[src/rtl/filtro_pkg.sv]
// Shared definitions for the interpolation filter stages: FSM states,
// half-band kernel coefficients, rounding constants and width helpers.
package filtro_pkg;

  typedef enum logic [1:0] {
    ST_IN   = 2'd0,
    ST_EVEN = 2'd1,
    ST_ODD  = 2'd2
  } state_e;

  localparam int C_OUTER = -1;
  localparam int C_INNER = 9;
  localparam int ROUND   = 8;
  localparam int SHIFT   = 4;

  // Port sample width: two guard bits above the base sample width.
  function automatic int sample_w(input int data_w);
    return data_w + 2;
  endfunction

  // Accumulator width wide enough for the 4-tap odd-phase sum.
  function automatic int acc_w(input int data_w);
    return data_w + 8;
  endfunction

endpackage

[src/rtl/interp_up2_kernel.sv]
// Odd-phase half-band midpoint: (-h3 + 9*h2 + 9*h1 - h0 + 8) >>> 4,
// saturated back to the sample range. Purely combinational.
module interp_up2_kernel
  import filtro_pkg::*;
#(
  parameter int DATA_WIDTH = 8,
  parameter int ACC_WIDTH  = acc_w(DATA_WIDTH)
) (
  input  logic signed [DATA_WIDTH+1:0] h0_i,
  input  logic signed [DATA_WIDTH+1:0] h1_i,
  input  logic signed [DATA_WIDTH+1:0] h2_i,
  input  logic signed [DATA_WIDTH+1:0] h3_i,
  output logic signed [DATA_WIDTH+1:0] odd_o
);

  localparam int SW = sample_w(DATA_WIDTH);

  localparam logic signed [ACC_WIDTH-1:0] K_OUT  = ACC_WIDTH'(C_OUTER);
  localparam logic signed [ACC_WIDTH-1:0] K_IN   = ACC_WIDTH'(C_INNER);
  localparam logic signed [ACC_WIDTH-1:0] K_RND  = ACC_WIDTH'(ROUND);
  localparam logic signed [ACC_WIDTH-1:0] SAT_HI = ACC_WIDTH'((1 <<< (SW - 1)) - 1);
  localparam logic signed [ACC_WIDTH-1:0] SAT_LO = ACC_WIDTH'(-(1 <<< (SW - 1)));

  // Add half an LSB of the output scale, then floor-shift.
  function automatic logic signed [ACC_WIDTH-1:0] round_shift(
    input logic signed [ACC_WIDTH-1:0] v
  );
    return (v + K_RND) >>> SHIFT;
  endfunction

  // Clip to the representable sample range.
  function automatic logic signed [SW-1:0] sat_sample(
    input logic signed [ACC_WIDTH-1:0] v
  );
    if (v > SAT_HI) return SAT_HI[SW-1:0];
    if (v < SAT_LO) return SAT_LO[SW-1:0];
    return v[SW-1:0];
  endfunction

  logic signed [ACC_WIDTH-1:0] x0, x1, x2, x3;
  logic signed [ACC_WIDTH-1:0] acc;

  assign x0 = ACC_WIDTH'(h0_i);
  assign x1 = ACC_WIDTH'(h1_i);
  assign x2 = ACC_WIDTH'(h2_i);
  assign x3 = ACC_WIDTH'(h3_i);

  // Symmetric 4-tap sum; the accumulator width leaves headroom, so no overflow.
  always_comb begin
    acc   = K_OUT * x3 + K_IN * x2 + K_IN * x1 + K_OUT * x0;
    odd_o = sat_sample(round_shift(acc));
  end

endmodule

[src/rtl/interp_up2_stream.sv]
// Streaming x2 interpolator: each accepted input (after a 3-sample warm-up)
// produces an even output (delayed input) followed by an odd output
// (half-band midpoint). Valid/ready on both sides; enable freezes everything.
module interp_up2_stream
  import filtro_pkg::*;
#(
  parameter int DATA_WIDTH = 8,
  parameter int ACC_WIDTH  = acc_w(DATA_WIDTH)
) (
  input  logic                         clock,
  input  logic                         reset,
  input  logic                         enable,
  input  logic signed [DATA_WIDTH+1:0] in_data,
  input  logic                         in_valid,
  output logic                         in_ready,
  output logic signed [DATA_WIDTH+1:0] out_data,
  output logic                         out_valid,
  input  logic                         out_ready
);

  localparam int SW = sample_w(DATA_WIDTH);

  state_e               state_q, state_d;
  logic signed [SW-1:0] h0_q, h1_q, h2_q, h3_q;
  logic signed [SW-1:0] h0_d, h1_d, h2_d, h3_d;
  logic [1:0]           fill_q, fill_d;
  logic signed [SW-1:0] out_data_q, out_data_d;
  logic signed [SW-1:0] odd_sample;
  logic                 accept, xfer;

  // Handshakes are gated by enable and reset so a frozen or resetting block
  // neither takes input nor presents output.
  assign in_ready  = enable & ~reset & (state_q == ST_IN);
  assign out_valid = enable & ~reset & (state_q != ST_IN);
  assign accept    = in_valid & in_ready;
  assign xfer      = out_valid & out_ready;
  assign out_data  = out_data_q;

  // Odd sample is computed from the current (already shifted) history,
  // which is exactly what is held while in ST_EVEN.
  interp_up2_kernel #(
    .DATA_WIDTH(DATA_WIDTH),
    .ACC_WIDTH (ACC_WIDTH)
  ) u_kernel (
    .h0_i (h0_q),
    .h1_i (h1_q),
    .h2_i (h2_q),
    .h3_i (h3_q),
    .odd_o(odd_sample)
  );

  // Next-state logic: shift history on accept, then emit even and odd outputs.
  always_comb begin
    state_d    = state_q;
    h0_d       = h0_q;
    h1_d       = h1_q;
    h2_d       = h2_q;
    h3_d       = h3_q;
    fill_d     = fill_q;
    out_data_d = out_data_q;
    unique case (state_q)
      ST_IN: begin
        if (accept) begin
          h3_d = h2_q;
          h2_d = h1_q;
          h1_d = h0_q;
          h0_d = in_data;
          if (fill_q != 2'd3) begin
            fill_d = fill_q + 2'd1;
          end else begin
            // Pre-shift h1 becomes h2 after the shift: the x[m-2] sample.
            state_d    = ST_EVEN;
            out_data_d = h1_q;
          end
        end
      end
      ST_EVEN: begin
        if (xfer) begin
          state_d    = ST_ODD;
          out_data_d = odd_sample;
        end
      end
      ST_ODD: begin
        if (xfer) state_d = ST_IN;
      end
      default: state_d = ST_IN;
    endcase
  end

  // State register; reset clears history, fill count and any pending output.
  always_ff @(posedge clock) begin
    if (reset) begin
      state_q    <= ST_IN;
      h0_q       <= '0;
      h1_q       <= '0;
      h2_q       <= '0;
      h3_q       <= '0;
      fill_q     <= 2'd0;
      out_data_q <= '0;
    end else begin
      state_q    <= state_d;
      h0_q       <= h0_d;
      h1_q       <= h1_d;
      h2_q       <= h2_d;
      h3_q       <= h3_d;
      fill_q     <= fill_d;
      out_data_q <= out_data_d;
    end
  end

endmodule

[config.mk]
export PLATFORM = asap7
export DESIGN_NAME = interp_up2_stream
export DESIGN_NICKNAME = d
export VERILOG_FILES = /design/src/rtl/filtro_pkg.sv /design/src/rtl/interp_up2_kernel.sv /design/src/rtl/interp_up2_stream.sv
export SDC_FILE = /design/constraint.sdc
export NUM_CORES = 1
export LEC_CHECK = 0
export BUFFER_PORTS_ARGS = -buffer_cell BUFx2_ASAP7_75t_R
export CORE_MARGIN = 2
export CORE_UTILIZATION = 61
export CORNER = BC
export DETAILED_ROUTE_END_ITERATION = 16
export PLACE_DENSITY = 0.83
export SLEW_MARGIN = 20
export SYNTH_ARGS = -nofsm -noshare
export SYNTH_HDL_FRONTEND = slang
export SYNTH_HIERARCHICAL = 1
export SYNTH_MINIMUM_KEEP_SIZE = 0
export SYNTH_SLANG_ARGS = --single-unit
[constraint.sdc]
# times in ps, capacitances in fF
create_clock -name clock -period 1350 [get_ports clock]
set_input_delay 67.5 -clock clock [delete_from_list [all_inputs] [get_ports clock]]
set_output_delay 67.5 -clock clock [all_outputs]
set_load 2 [all_outputs]
==> results of run 1 <==
## layout make-up
class | instances | area (um^2) | share of cell area, %
inverter | 92 | 4.04 | 5.67
tap | 76 | 2.22 | 3.11
clock inverter | 3 | 0.350 | 0.491
multi-input combinational | 360 | 46.6 | 65.3
clock buffer | 5 | 0.365 | 0.511
sequential | 54 | 15.7 | 22.1
timing repair buffer | 27 | 1.98 | 2.78
## registers in the layout, summed over array words and instances (netlist names)
register	flops
h3_q	10
out_data	10
fill_q	2
h2_q	10
state_q	2
h0_q	10
h1_q	10
## per-stage QoR
step | setup WS, ps | hold slack (ps)
floorplan | 814 | 39.1
global placement | 800 | 40.7
detailed placement | 781 | 41.6
CTS | 771 | 36.0
global route | 747 | 32.4
finish | 769 | 36.4
## worst min-delay path by stage
stage	start	to	slack [ps]	depth (start not counted)
2_1_floorplan	fill_q[1]	fill_q[0]	39	1
3_3_place_gp	fill_q[1]	fill_q[0]	41	1
3_5_place_dp	fill_q[1]	fill_q[0]	42	1
4_1_cts	in_data[2]	h0_q[2]	36	2
5_1_grt	in_data[4]	h0_q[4]	32	2
6_report	in_data[5]	h0_q[5]	36	2
## worst max-delay path, delay by kind of cell (launching register included)
kind	cells	cell delay, ps
XOR/XNOR	1	29
buffers and inverters	3	53
flip-flops	1	47
AND/OR/NAND/NOR	1	20
AO/OA/AOI/OAI	8	160
adder cells (fa/ha/maj)	5	254
## logic make-up after synthesis
logic type,count (synthesis)
fa+ha+maj,47
buf+inv,117
xor+xnor,60
compound gates,121
flops,54
simple gates,132
## cells in the final DEF (no fill, tap or decap), drive strengths merged, types with 15 or more instances in the layout
| master | n |
|---|---|
| AND2 | 19 |
| INV | 95 |
| AO21 | 16 |
| XOR2 | 29 |
| OA211 | 44 |
| BUF | 32 |
| NAND2 | 57 |
| DFFHQN | 54 |
| XNOR2 | 31 |
| FA | 38 |
| AND3 | 17 |
| OA21 | 15 |
## power breakdown
group          leakage [uW]  total [uW]  internal [uW]  switching (uW)
logic                0.0390         210            109             100
registers           0.00884        65.1           63.3            1.76
clock network      0.000511        30.7           7.79            22.9
total                0.0483         305            180             125
## routing by layer
metal  share of wire [%]  track usage, %  vias up
M7                     0               0        -
M6                     0               0        0
M5                   1.4            1.04        0
M4                   7.4            1.78       13
M3                    51            13.0      149
M2                    40            13.5     2330
M1                     -               -     1663
==> flow_summary.json, run 1 <==
{
  "initialDrtViolationCount": 137,
  "fmax_mhz": 1720,
  "yosys.area_share.simple_pct": 17.7,
  "run_status": "finished, final reports clean",
  "worstPathCellList": "INVx1, XOR2x2, FAx1, INVx1, FAx1, FAx1, FAx1, INVx1, FAx1, AOI211x1, OA31x2, AO211x2, AO31x2, OA21x2, OA21x2, AND3x1, AOI21x1, AOI211x1",
  "worst-setup-path-type": "flop to flop",
  "cp-end-kind": "flop",
  "yosysMostFrequentCell": "INVx1",
  "fin_nets": 593,
  "worstRegToRegCells": 18,
  "ys_top_cells_by_area": "DFFHQNx1 23%, FAx1 11%, OA211x2 7.5%, XNOR2x2 7.2%, NAND2x1 7.1%",
  "fin_cells": 617,
  "crit_end": "out_data[8]",
  "power.leakage_uw": 0.0483,
  "synth_ff_type": "DFFHQNx1",
  "max_slew.worst_pin.slew_ps": 187,
  "die_h_um": 14.6,
  "post-place-cells": 609,
  "cp_max_fo": 8,
  "cpMostUsedCell": "FAx1",
  "ys_types": 38,
  "final_area_um2": 71.3,
  "fin_crit_sh_pct": 43.0,
  "final_max_slew_viol_count": 0,
  "die-area_um2": 213,
  "core_area_um2": 108,
  "post-synth-top-area-cell": "DFFHQNx1",
  "drc": 0,
  "grt_max_degree": 71,
  "yosysWarnings": 33,
  "yosysSeqAreaShare_pct": 23.0,
  "cts_tree": "built",
  "synth.ff_latch_count": 54,
  "port_buffers": 26,
  "synth_comb_area_leader": "compound AO/OA/AOI/OAI gates",
  "cts.clk_slew.worst_paths_ps": 43,
  "fin_worst_skew_ps": 5.75,
  "wl_per_cell_um": 1.68,
  "report.final.setup_viol": 0,
  "cts_setup_buffers": 0,
  "wirelength_m2_um": 411,
  "m3_length_um": 533,
  "finalCoreUtilization_pct": 66.0,
  "dr_wl_m4_um": 77,
  "r2r-end": "out_data[8]",
  "die_x_um": 14.6,
  "yosys.area_share.xor_xnor_pct": 14.1,
  "syn_inst": 531,
  "clock_path_buffers": 2,
  "start_kind": "flop",
  "powerDensity_mw_per_mm2": 4280,
  "numClockSinks": 54,
  "async_flop_share_pct": 0,
  "placed_cell_area_um2": 70.6,
  "relSlewSlack_pct": 41.5,
  "antennaDiodeCount": 0,
  "cts_made_buffers": 5,
  "r2r_slack_ps": 769,
  "rsz0062_at_grt": "no",
  "hpwl_um": 820,
  "hold_class": "primary input to flop",
  "syn_to_final_growth_pct": 3.91,
  "clock_latency_ps": 47,
  "drt-total-wl_um": 1040,
  "synth_compound_area_share_pct": 23.1,
  "gp_congestion": 0.581,
  "min_period_ps": 581,
  "synth_fa_ha_area_share_pct": 13.0,
  "cp.arrival_ps": 614,
  "syn_nets": 584,
  "via_per_inst": 6.73,
  "synth_common_cells": "91 x INVx1, 56 x NAND2x1, 54 x DFFHQNx1",
  "cts-root-buf": "BUFx2",
  "yosysTopAreaCellShare_pct": 23.0,
  "hold_viol_final": 0,
  "max-cap-violations": 0,
  "cp.required_ps": 1384,
  "cts_hold_buf": 0,
  "grt_usage_pct": 6.10,
  "drt_first_pass_iters": 3,
  "grt_pass1_wl_um": 1800,
  "crit-reg2reg-launch": "h0_q[5]",
  "critical-path-slowest-cell": "FAx1",
  "grt_pass1_vias": 4145,
  "start_util_pct": 63.5,
  "syn_avg_cell_area_um2": 0.129,
  "ant_nets": 0,
  "cpPeakStageDelay_ps": 77,
  "cts_max_level": 2,
  "pin_count": 27,
  "critPathLaunch": "h0_q[5]",
  "rows": 38,
  "vias": 4155,
  "synth_area_um2": 68.6,
  "setup_tns_ps": 0,
  "fillerInstances": 517,
  "irDropWorstVdd_uv": 1900,
  "drive_gt1_share_pct": 39.0,
  "grt.overflow.total": 0,
  "power_uw": 305,
  "cts_resized": 0
}
Power figures use the tool's default switching activity.
==> run 2, diff against run 1 <==
ABC_AREA = 1   (was unset)
clock period = 580 ps   (was 1350 ps; I/O delays follow)
==> run 2 against run 1 <==
Effect of this change: routed wire length rose by 2.8%; non-clock buffer count is 11 higher; sequential share of layout area down 0.60 points; synthesized cell count increased by 7.3%; worst hold slack got worse by 29 ps; final area rose by 2.8%; global-route usage increased by 0.24 points; register-to-register slack got worse by 730 ps; sequential power increased by 130%.
==> flow_summary.json, run 2 <==
{
  "fmax_mhz": 1850,
  "start_kind": "flop",
  "vias": 4341,
  "yosysSeqAreaShare_pct": 22.5,
  "worstRegToRegCells": 22,
  "port_buffers": 26,
  "cp.required_ps": 624,
  "min_period_ps": 539,
  "numClockSinks": 54,
  "cpPeakStageDelay_ps": 55,
  "cp.arrival_ps": 583,
  "yosysWarnings": 33,
  "grt_pass1_vias": 4197,
  "core_area_um2": 112,
  "critical-path-slowest-cell": "FAx1",
  "most-common-layout-cells": "107 x INVx1, 78 x NAND2x1, 54 x DFFHQNx1",
  "antennaDiodeCount": 0,
  "drt_first_pass_iters": 4,
  "sw_frac_of_total_pct": 45.7,
  "irDropWorstVdd_uv": 4110,
  "grt_max_degree": 58,
  "gp_congestion": 0.554,
  "post-synth-top-area-cell": "DFFHQNx1",
  "async_flop_share_pct": 0,
  "pin_count": 27,
  "syn_inst": 570,
  "cts_tree": "built",
  "die_h_um": 14.7,
  "run_status": "finished, final reports clean",
  "drc": 0,
  "grt_usage_pct": 6.34,
  "clock_power_share_pct": 11.5,
  "min_to": "state_q[0]",
  "hold_viol_final": 0,
  "synth_common_cells": "107 x INVx1, 78 x NAND2x1, 54 x DFFHQNx1",
  "switchingPower_uw": 321,
  "worstPathCellList": "INVx1, XNOR2x2, FAx1, FAx1, FAx1, INVx1, AO21x1, AO221x1, FAx1, INVx1, NAND2x1, OAI21x1, AOI21x1, AOI21x1, OAI21x1, XNOR2x2, NAND2x2, OAI21x1, NAND2x1, OAI21x1, NAND3x1, AOI21x1",
  "power.leakage_uw": 0.0495,
  "via_per_inst": 6.47,
  "max_slew.worst_pin.slew_ps": 170,
  "hold_path_depth": 2,
  "worstHoldStart": "reset",
  "ys_top_cells_by_area": "DFFHQNx1 23%, FAx1 11%, XOR2x2 10%, NAND2x1 9.8%, OAI21x1 7.0%",
  "yosysTopAreaCellShare_pct": 22.5,
  "critPathTopFamily": "adder cells",
  "cp-end-kind": "flop",
  "relSlewSlack_pct": 46.7,
  "synth.ff_latch_count": 54,
  "cts_made_buffers": 5,
  "cp_max_fo": 6,
  "yosysMostFrequentCell": "INVx1",
  "die_x_um": 14.7,
  "start_util_pct": 62.3,
  "hold_ws_ps": 7.16,
  "cts.clk_slew.worst_paths_ps": 26,
  "r2r_slack_ps": 41,
  "synth_area_um2": 69.8,
  "crit-reg2reg-launch": "h0_q[3]",
  "intPower_uw": 381,
  "cts-root-buf": "BUFx4",
  "clock_path_buffers": 2,
  "drive_gt1_share_pct": 29.2,
  "drt-total-wl_um": 1070,
  "fin_worst_skew_ps": 3.71,
  "worst-path-buf-inv": 3,
  "report.final.setup_viol": 0,
  "ant_nets": 0,
  "ys_types": 29,
  "final_max_slew_viol_count": 0,
  "rsz0062_at_grt": "no",
  "syn_to_final_growth_pct": 4.91,
  "initialDrtViolationCount": 130,
  "worst-setup-path-type": "flop to flop",
  "clock_latency_ps": 47,
  "synth_ff_type": "DFFHQNx1",
  "rows": 39,
  "hold_class": "primary input to flop",
  "hpwl_um": 874,
  "wl_per_cell_um": 1.59,
  "cts_max_level": 2,
  "r2r-end": "out_data[7]",
  "syn_avg_cell_area_um2": 0.123,
  "power_frac_seq_pct": 21.6,
  "mostFrequentLayoutCell": "INVx1",
  "syn_nets": 623,
  "powerDensity_mw_per_mm2": 9590,
  "p_comb_share_pct": 66.9,
  "fin_nets": 645,
  "power_uw": 703,
  "grt_pass1_wl_um": 1860,
  "fin_crit_sh_pct": 93.0,
  "grt.overflow.total": 0,
  "setup_tns_ps": 0,
  "die-area_um2": 216,
  "max-cap-violations": 0
}
[run 2: changes by cell type in the layout (fill, tap and decap cells not counted), sizes merged, moves of 16 or more]
cell   previous run  this run
NOR2             12        39
XNOR2            31         7
INV              95       116
NAND2            57        81
XOR2             29        45
OAI21             3        42
AOI21            12        29
[run 2: how the worst max path moves through the flow]
stage,from,end,slack [ps],depth (start not counted)
6_report,h0_q[3],out_data[7],41,22
5_1_grt,h0_q[3],out_data[6],12,22
4_1_cts,h0_q[3],out_data[6],41,22
3_5_place_dp,h0_q[3],out_data[6],38,22
3_3_place_gp,h0_q[3],out_data[8],48,22
2_1_floorplan,h0_q[3],out_data[3],71,22
[run 2: worst register-to-register path, delay by kind of cell (launching register included)]
| kind | cells | stage delay [ps] |
|---|---|---|
| flops | 1 | 43 |
| xor+xnor | 2 | 65 |
| buf+inv | 3 | 48 |
| compound gates | 9 | 134 |
| fa+ha+maj | 4 | 175 |
| simple gates | 4 | 72 |
[run 2: kinds of logic after synthesis]
logic type               synth area share, %
AO/OA/AOI/OAI                           20.5
XOR/XNOR                                11.9
adder cells (fa/ha/maj)                 11.9
buffers and inverters                   11.0
flip-flops                              22.5
AND/OR/NAND/NOR                         22.2
[run 2: stage by stage]
stage,area (um^2),utilization (%),cells,setup slack (ps)
3_3_place_gp,71.7,64.0,653,48.3
4_1_cts,73.1,65.3,669,41.2
3_5_place_dp,71.7,64.0,653,37.7
6_report,73.3,65.4,671,40.9
5_1_grt,73.3,65.4,671,12.0
2_1_floorplan,69.8,-,570,71.0
[run 2: power by group through the flow]
| stage | combinational, uW | clock [uW] | sequential, uW |
|---|---|---|---|
| CTS | 472 | 81.5 | 152 |
| floorplan | 447 | 0 | 156 |
| finish | 470 | 80.8 | 152 |
| detailed placement | 470 | 0 | 157 |
| global placement | 465 | 0 | 157 |
| global route | 493 | 84.8 | 152 |
[run 2: layout make-up]
class	instances	area (um^2)
clock buffer	5	0.510
clock inverter	3	0.350
fill	591	38.8
inverter	113	5.03
multi-input combinational	380	46.6
sequential	54	15.7
tap	78	2.27
timing repair buffer	38	2.80
[run 2: timing repair]
action,CTS,global route
resized for setup,0,0
setup buffers,0,0
setup endpoints to repair,0,0
endpoints found under the hold margin,8,2
hold buffers,8,2
[run 2: per-layer routing]
layer | part of all wire [%] | track usage [%] | wire length, um
M2 | 39 | 14.2 | 419
M3 | 52 | 13.6 | 559
M4 | 6.5 | 1.66 | 69
M5 | 1.6 | 1.17 | 17
M6 | 0 | 0 | 0
M7 | 0 | 0 | 0
